$ cat config.mk
export PLATFORM = ihp-sg13g2
export DESIGN_NAME = wbarbiter_wdt
export DESIGN_NICKNAME = d
export VERILOG_FILES = /design/src/rtl/wbarbiter_wdt.sv
export SDC_FILE = /design/constraint.sdc
export NUM_CORES = 1
export LEC_CHECK = 0
export ABC_AREA = 1
export BUFFER_PORTS_ARGS = -buffer_cell sg13g2_buf_2
export CAP_MARGIN = 20
export CELL_PAD_IN_SITES_DETAIL_PLACEMENT = 1
export CELL_PAD_IN_SITES_GLOBAL_PLACEMENT = 2
export CORE_MARGIN = 22
export CORE_UTILIZATION = 10
export CTS_BUF_LIST = sg13g2_buf_4 sg13g2_buf_8
export CTS_CLUSTER_SIZE = 8
export DETAILED_ROUTE_END_ITERATION = 12
export PLACE_DENSITY_LB_ADDON = 0.2
export SLEW_MARGIN = 5
export SYNTH_ARGS = -nofsm -noshare
export SYNTH_HDL_FRONTEND = slang
export SYNTH_SLANG_ARGS = --single-unit
$ cat constraint.sdc
create_clock -name i_clk -period 0.95 [get_ports i_clk]
set_input_delay 0.19 -clock i_clk [delete_from_list [all_inputs] [get_ports i_clk]]
set_output_delay 0.19 -clock i_clk [all_outputs]
set_load 0.05 [all_outputs]
$ cat src/rtl/wbarbiter_wdt.sv
// Two-master pipelined Wishbone arbiter with registered grant.
// Optional bus watchdog enabled by defining WBARB_WATCHDOG_EN.
module wbarbiter_wdt #(
    parameter int AW         = 32,
    parameter int DW         = 32,
    parameter int PRIORITY_A = 0,
    parameter int LGTIMEOUT  = 19
) (
    input  logic          i_clk,
    input  logic          i_reset,
    input  logic          i_a_cyc,
    input  logic          i_a_stb,
    input  logic          i_a_we,
    input  logic [AW-1:0] i_a_addr,
    input  logic [DW-1:0] i_a_data,
    output logic          o_a_ack,
    output logic          o_a_stall,
    output logic          o_a_err,
    input  logic          i_b_cyc,
    input  logic          i_b_stb,
    input  logic          i_b_we,
    input  logic [AW-1:0] i_b_addr,
    input  logic [DW-1:0] i_b_data,
    output logic          o_b_ack,
    output logic          o_b_stall,
    output logic          o_b_err,
    output logic          o_cyc,
    output logic          o_stb,
    output logic          o_we,
    output logic [AW-1:0] o_addr,
    output logic [DW-1:0] o_data,
    input  logic          i_ack,
    input  logic          i_stall,
    input  logic          i_err,
    input  logic [DW-1:0] i_data,
    output logic [DW-1:0] o_rdata,
    output logic [1:0]    o_owner
);

    localparam logic [1:0] S_IDLE  = 2'd0;
    localparam logic [1:0] S_OWN_A = 2'd1;
    localparam logic [1:0] S_OWN_B = 2'd2;
    localparam logic [1:0] S_LOCK  = 2'd3;

    logic [1:0] r_state;
    logic [1:0] w_next;
    logic       r_last_b;
    logic       w_cyc;
    logic       w_timeout;
    logic       w_a_wins;

    // Read data is shared; only the ack tells a master it is theirs.
    assign o_rdata = i_data;

    // Slave CYC follows the current owner's CYC only.
    assign w_cyc = (r_state == S_OWN_A) ? i_a_cyc :
                   (r_state == S_OWN_B) ? i_b_cyc : 1'b0;

    // On a tie A wins under fixed priority or if B owned the bus last.
    assign w_a_wins = (PRIORITY_A != 0) || r_last_b;

`ifdef WBARB_WATCHDOG_EN
    localparam logic [LGTIMEOUT-1:0] WDT_HIT = {{(LGTIMEOUT-1){1'b1}}, 1'b0};

    logic [LGTIMEOUT-1:0] r_wdt;

    // Terminal cycle: counter would reach all-ones this cycle; an ack wins.
    assign w_timeout = w_cyc && !i_ack && (r_wdt == WDT_HIT);

    // Count cycles of an open bus cycle without an acknowledgement.
    always_ff @(posedge i_clk or posedge i_reset) begin
        if (i_reset)
            r_wdt <= '0;
        else if (!w_cyc || i_ack || w_timeout)
            r_wdt <= '0;
        else
            r_wdt <= r_wdt + 1'b1;
    end
`else
    logic w_unused_lg;

    assign w_timeout   = 1'b0;
    assign w_unused_lg = (LGTIMEOUT > 0);
`endif

    // State register.
    always_ff @(posedge i_clk or posedge i_reset) begin
        if (i_reset)
            r_state <= S_IDLE;
        else
            r_state <= w_next;
    end

    // Remember who owned the bus last, for round-robin ties and LOCKOUT.
    always_ff @(posedge i_clk or posedge i_reset) begin
        if (i_reset)
            r_last_b <= 1'b1;
        else if (r_state == S_OWN_A && w_next != S_OWN_A)
            r_last_b <= 1'b0;
        else if (r_state == S_OWN_B && w_next != S_OWN_B)
            r_last_b <= 1'b1;
    end

    // Next-state logic; every owner change passes through IDLE.
    always_comb begin
        w_next = r_state;
        unique case (r_state)
            S_IDLE: begin
                if (i_a_cyc && (!i_b_cyc || w_a_wins))
                    w_next = S_OWN_A;
                else if (i_b_cyc)
                    w_next = S_OWN_B;
            end
            S_OWN_A: begin
                if (!i_a_cyc)
                    w_next = S_IDLE;
                else if (w_timeout)
                    w_next = S_LOCK;
            end
            S_OWN_B: begin
                if (!i_b_cyc)
                    w_next = S_IDLE;
                else if (w_timeout)
                    w_next = S_LOCK;
            end
            S_LOCK: begin
                if (r_last_b ? !i_b_cyc : !i_a_cyc)
                    w_next = S_IDLE;
            end
            default: w_next = S_IDLE;
        endcase
    end

    // Output mux on the registered owner; non-owners are stalled.
    always_comb begin
        o_cyc     = w_cyc;
        o_stb     = 1'b0;
        o_we      = 1'b0;
        o_addr    = '0;
        o_data    = '0;
        o_a_ack   = 1'b0;
        o_a_err   = 1'b0;
        o_a_stall = 1'b1;
        o_b_ack   = 1'b0;
        o_b_err   = 1'b0;
        o_b_stall = 1'b1;
        o_owner   = 2'b00;
        unique case (r_state)
            S_OWN_A: begin
                o_stb     = i_a_stb;
                o_we      = i_a_we;
                o_addr    = i_a_addr;
                o_data    = i_a_data;
                o_a_stall = i_stall;
                o_a_ack   = i_ack;
                o_a_err   = i_err || w_timeout;
                o_owner   = 2'b01;
            end
            S_OWN_B: begin
                o_stb     = i_b_stb;
                o_we      = i_b_we;
                o_addr    = i_b_addr;
                o_data    = i_b_data;
                o_b_stall = i_stall;
                o_b_ack   = i_ack;
                o_b_err   = i_err || w_timeout;
                o_owner   = 2'b10;
            end
            S_LOCK: begin
                o_owner = r_last_b ? 2'b10 : 2'b01;
            end
            default: begin
                o_owner = 2'b00;
            end
        endcase
    end

endmodule

==> results of run 1 <==
cells by family (layout without fill, tap and decap cells):
kind of cell / Yosys count / after routing / synth area share (%)
AOI/OAI and AO/OA: 70 / 70 / 27.6
and+or+nand+nor: 90 / 90 / 29.1
buffers and inverters: 123 / 335 / 37.0
DFF: 3 / 3 / 6.38
critical path, cell delays in order, from the launching register on:
cell and delay (ps):
dfrbpq_2 190, inv_2 40, nor2_2 100, buf_2 130
buf_4 120, nand2_1 50, o21ai_1 50, buf_4 160
per-stage QoR:
step | util [%] | power (mW)
after floorplan | - | 3.54
after global placement | 19.2 | 5.22
after detailed placement | 19.2 | 5.23
after CTS | 23.7 | 6.77
after global routing | 24.7 | 7.42
final | 24.7 | 7.04
path summary, 6_finish.rpt:
path / start / slack [ps] / cells after the start / endpoint
worst max register to register: r_state[1] / 30 / 8 / r_last_b
worst min register to register: r_last_b / 350 / 2 / r_last_b
worst max-delay path: r_state[1] / -210 / 7 / o_data[25]
max in group asynchronous: i_reset / 610 / 2 / r_last_b
worst min-delay path: i_a_cyc / 300 / 3 / r_state[0]
min in group asynchronous: i_reset / 320 / 2 / r_state[0]
sequential cells by signal (all words and copies together), names as in the netlist:
name / cells
r_state: 2
r_last_b: 1
cells in the final DEF (no fill, tap or decap), drive strengths merged:
| master | Yosys | final |
|---|---|---|
| nor2b | 2 | 2 |
| dfrbpq | 3 | 3 |
| nand2 | 77 | 77 |
| inv | 76 | 77 |
| buf | 47 | 258 |
| nand3 | 3 | 3 |
| o21ai | 68 | 68 |
| nor2 | 8 | 8 |
| a21oi | 2 | 2 |
power breakdown:
part / total, mW / internal, mW / switching, mW
logic: 6.45 / 2.83 / 3.62
registers: 0.292 / 0.255 / 0.0377
clock network: 0.294 / 0.234 / 0.0595
total: 7.04 / 3.32 / 3.72
layout make-up:
class                      count  area, sq um  share of cell area, %
sequential                     3          151                   2.73
inverter                      76          435                   7.91
clock buffer                   3         70.8                   1.29
timing repair buffer         255         3360                   61.1
multi-input combinational    160         1480                   26.9
clock inverter                 1         5.44                 0.0988
repair_timing:
item	CTS	global route
resized for setup	149	23
setup buffers	8	6
pin swaps	4	8
setup endpoints to repair	72	75
metal layers:
layer   GRT usage (%)  share of wire [%]  up-vias
Metal3           7.56                 43        8
Metal4         0.0462               0.13        0
Metal2           12.5                 57      971
Metal1              -                  -     1238
Metal5              0                  0        -
==> metrics.yaml, run 1 <==
placed_design:
  numPortBuffers: 213
  pre_cts_ws_ps: -125
  dp_hpwl_mm: 13.0
  dpl.cell_count: 487
  routabilityCongestion: 0.605
  dpl_cell_area_sq_um: 4280
drt:
  routed_wl_mm: 14.5
  vias_per_cell: 4.45
  routed-wl-metal3_mm: 6.17
  drt-pass1-iter-count: 4
  wl_metal2_mm: 8.31
  vias: 2217
  avgRoutedWirePerCell_um: 29.1
  drc_errors: 0
  drtIter0Drc: 73
  final_antenna_net_count: 0
  metal4WireLength_um: 19
power:
  power.density_nw_per_um2: 1280
  worst_ir_drop_vdd_mv: 16.1
  power_leakage_nw: 1050
setup_path:
  crit_path_start_kind: "flop"
  cp-end-kind: "output port"
  worstPathArrival_ps: 970
  crit_required_ps: 760
  critPathKind: "reg -> out"
  cp_max_fo: 8
global_route:
  grt_pass1_wl_mm: 20.5
  antenna_found_initial: 0
  grt_start_max_net_pins: 9
  track_usage_pct: 4.88
  grt_pass1_vias: 2554
  overflow: 0
floorplan:
  rows: 39
  fp.dieH_um: 196
  ioPinCount: 278
  die-area_sq_um: 38300
  start_util_pct: 10.3
  core_area_sq_um: 22300
  die_w_um: 196
  num_tap_cells: 0
cts:
  clk_latency_ps: 120
  clockBufferDepth: 2
  cts_max_level: 1
  cts_num_sinks: 3
  cts_tree: "done"
  cts_hold_buf: 0
  ctsRootBufferMaster: "buf_8"
  cts.reportedPaths.clkPinSlew_ps: 20
  cts_made_buffers: 3
synthesis:
  yosysTopAreaCell: "o21ai_1"
  synth_top_area_share_pct: 26.8
  netlist_area_sq_um: 2300
  synthTopCellsByCount: "77 x nand2_1, 73 x inv_1, 68 x o21ai_1"
  synth_area_per_cell_sq_um: 8.05
  synth_most_common_cell: "nand2_1"
  synth.net_count: 457
  synthCells: 286
  ys.flop_type: "dfrbpq_1"
  ys_top_cells_by_area: "o21ai_1 27%, nand2_1 24%, inv_1 17%"
  yosysSeqAreaShare_pct: 6.38
  synth-warning-count: 1
  synth-seq-cells: 3
  ys_types: 14
sta:
  setup_slack_ps: -206
  rsz0062_at_grt: "yes"
  finalMaxSlewViolations: 0
  fin_crit_sh_pct: 122
  period_needed_ps: 1160
  drv_fanout: 0
  timing.hold.ws_ps: 302
  hold_viol: 0
  setup_viol: 72
  finClkSkew_ps: 0.0247
  slew_headroom_pct: 94.8
  worstMarginPinSlew_ps: 131
  finalSetupTns_ps: -12100
  fmax_ghz: 0.865
final_layout:
  diodes: 0
  layout.nets: 670
  drive_above_1_share_pct: 61.0
  fin_cells: 498
  area_growth_pct: 139
  final_area_sq_um: 5510
  fill_cells: 1781
worst_hold_path:
  min_path_type: "in -> reg"
outcome:
  violations: "negative setup slack"
  status: "finished with violations"
job:
  drv_cap: 0
No activity file was read; power rests on OpenSTA's default activity.
==> inputs of run 2 (changes only) <==
- GPL_ROUTABILITY_DRIVEN: unset -> 0
- MAX_ROUTING_LAYER: unset -> Metal4
- clock period: 0.95 -> 1.1 ns (I/O delays scaled with it)
==> metrics.yaml, run 2 (synthesis results as in run 1) <==
outcome:
  status: "finished with violations"
  violations: "negative setup slack"
final_layout:
  multi_input_area_sq_um: 1490  # +0.61%
  final_area_sq_um: 5490  # -0.33%
  largest_reg_flops: 2  # unchanged
  mostFrequentLayoutCells: "146 x buf_2, 73 x inv_1, 70 x buf_4"
  top_register: "r_state"
  final_common_cell: "buf_2"
  layout.nets: 674  # +0.60%
  reg_top3: "r_state (2), r_last_b (1)"
  drive_above_1_share_pct: 60.8  # -0.29 points
  area_growth_pct: 138
  fin_util_pct: 24.6  # -0.081 points
  final-seq-area_sq_um: 151  # unchanged
  fill_cells: 1775  # -0.34%
  diodes: 0  # unchanged
sta:
  fmax_ghz: 0.849
  rsz0062_at_grt: "yes"
  fin_crit_sh_pct: 107
  finClkSkew_ps: 0.172  # +0.147 ps
  setup_slack_ps: -78.0  # +128 ps
  finalMaxSlewViolations: 0  # unchanged
  timing.hold.ws_ps: 348  # +46.1 ps
  worstMarginPinSlew_ps: 135  # +3.82 ps
  hold_viol: 0  # unchanged
  period_needed_ps: 1180
  slew_headroom_pct: 94.6  # -0.15 points
  drv_fanout: 0  # unchanged
  setup_viol: 68  # -5.6%
floorplan:
  ioPinCount: 278  # unchanged
  start_util_pct: 10.3  # unchanged
  rows: 39  # unchanged
  core_area_sq_um: 22300  # unchanged
  fp.dieH_um: 196  # unchanged
  num_tap_cells: 0  # unchanged
  die_w_um: 196  # unchanged
  die-area_sq_um: 38300  # unchanged
power:
  power_leakage_nw: 1060  # +0.47%
  power_frac_clock_pct: 4.2  # about the same
  power.switching_mw: 3.21  # -14%
  pwr-share-comb_pct: 91.6  # about the same
  worst_ir_drop_vdd_mv: 9.68  # -40%
  power.density_nw_per_um2: 1100  # -14%
  power_frac_seq_pct: 4.2  # about the same
  sw_frac_of_total_pct: 53.3  # +0.45 points
  intPower_mw: 2.81  # -15%
setup_path:
  timing.critical_path.to: "o_addr[25]"
  worstPathArrival_ps: 960  # about the same
  crit_path_start_kind: "flop"
  ff2ff_setup_slack_ps: 80  # +50 ps
  crit_required_ps: 880  # +120 ps
  cp_max_fo: 7  # -1
  setup.worst_path.start: "r_state[0]"
  critPathKind: "reg -> out"
  reg2reg_depth: 9  # +1
  cp-end-kind: "output port"
  r2r_start: "r_state[1]"
  reg2reg_to: "r_last_b"
cts:
  cts_made_buffers: 3  # unchanged
  cts.reportedPaths.clkPinSlew_ps: 20  # about the same
  cts_tree: "done"
  cts_max_level: 1  # unchanged
  clockBufferDepth: 2  # unchanged
  clk_latency_ps: 120  # about the same
  ctsRootBufferMaster: "buf_8"
  cts_num_sinks: 3  # unchanged
drt:
  final_antenna_net_count: 0  # unchanged
  drc_errors: 0  # unchanged
  routed_wl_mm: 14.2  # -1.9%
  avgRoutedWirePerCell_um: 28.3  # -2.7%
  vias: 2195  # -0.99%
  drt-pass1-iter-count: 4  # unchanged
  drtIter0Drc: 51  # -30%
  vias_per_cell: 4.37  # -1.8%
global_route:
  grt_pass1_wl_mm: 19.6  # -4.2%
  grt_start_max_net_pins: 9  # unchanged
  track_usage_pct: 6.57  # +1.7 points
  overflow: 0  # unchanged
  grt_pass1_vias: 2401  # -6.0%
  antenna_found_initial: 0  # unchanged
job:
  drv_cap: 0  # unchanged
placed_design:
  dp_hpwl_mm: 12.9  # -0.70%
  numPortBuffers: 213  # unchanged
  pre_cts_ws_ps: -9.96  # +115 ps
  dpl_cell_area_sq_um: 4260  # -0.51%
worst_hold_path:
  min_path_type: "reg -> reg"
[run 2: cell type report]
class / instances / area share [%]
multi-input cells: 160 / 27.1
repair buffers: 259 / 60.7
inverters: 76 / 8.00
flip-flops and latches: 3 / 2.74
clock buffers: 3 / 1.29
clock inverters: 1 / 0.0992
[run 2: how the worst min path moves through the flow]
stage                           to  cells after the start  slack (ps)     start
after floorplan           r_last_b                      2         290  r_last_b
after global placement    r_last_b                      2         340  r_last_b
after detailed placement  r_last_b                      2         340  r_last_b
after CTS                 r_last_b                      2         350  r_last_b
after global routing      r_last_b                      2         370   i_reset
final                     r_last_b                      2         350  r_last_b
[run 2: power groups by stage]
| stage | registers, mW | clock network [mW] | logic (mW) |
|---|---|---|---|
| after floorplan | 0.246 | 0 | 2.80 |
| after global placement | 0.244 | 0 | 4.28 |
| after detailed placement | 0.246 | 0 | 4.27 |
| after CTS | 0.250 | 0.256 | 5.24 |
| after global routing | 0.258 | 0.263 | 5.81 |
| final | 0.253 | 0.252 | 5.51 |
[run 2: through the flow]
stage               std cells  TNS (ps)  total power [mW]
detailed placement        482     -32.6              4.52
finish                    502     -3200              6.01
global route              502     -7680              6.33
CTS                       493     -4910              5.75
floorplan                 286      -947              3.05
global placement          482         0              4.53
[run 2: what timing repair did]
action | in CTS | in global routing
setup buffers | 8 | 12
endpoints found under the setup margin | 71 | 73
endpoints found under the hold margin | 0 | 0
resized for setup | 135 | 33
pin swaps | 4 | 12
hold buffers | 0 | 0
[run 2: critical path, cell delays in order (launching register included)]
cell and delay [ps]:
dfrbpq_2 200, inv_4 30, nor2_2 90, inv_4 70
buf_8 90, buf_8 80, o21ai_1 110, buf_4 160
[run 2: routing by layer]
layer | track usage [%] | wire length (um)
Metal5 | - | 0
Metal4 | 0.0115 | 42
Metal3 | 7.83 | 6590
Metal2 | 11.5 | 7590
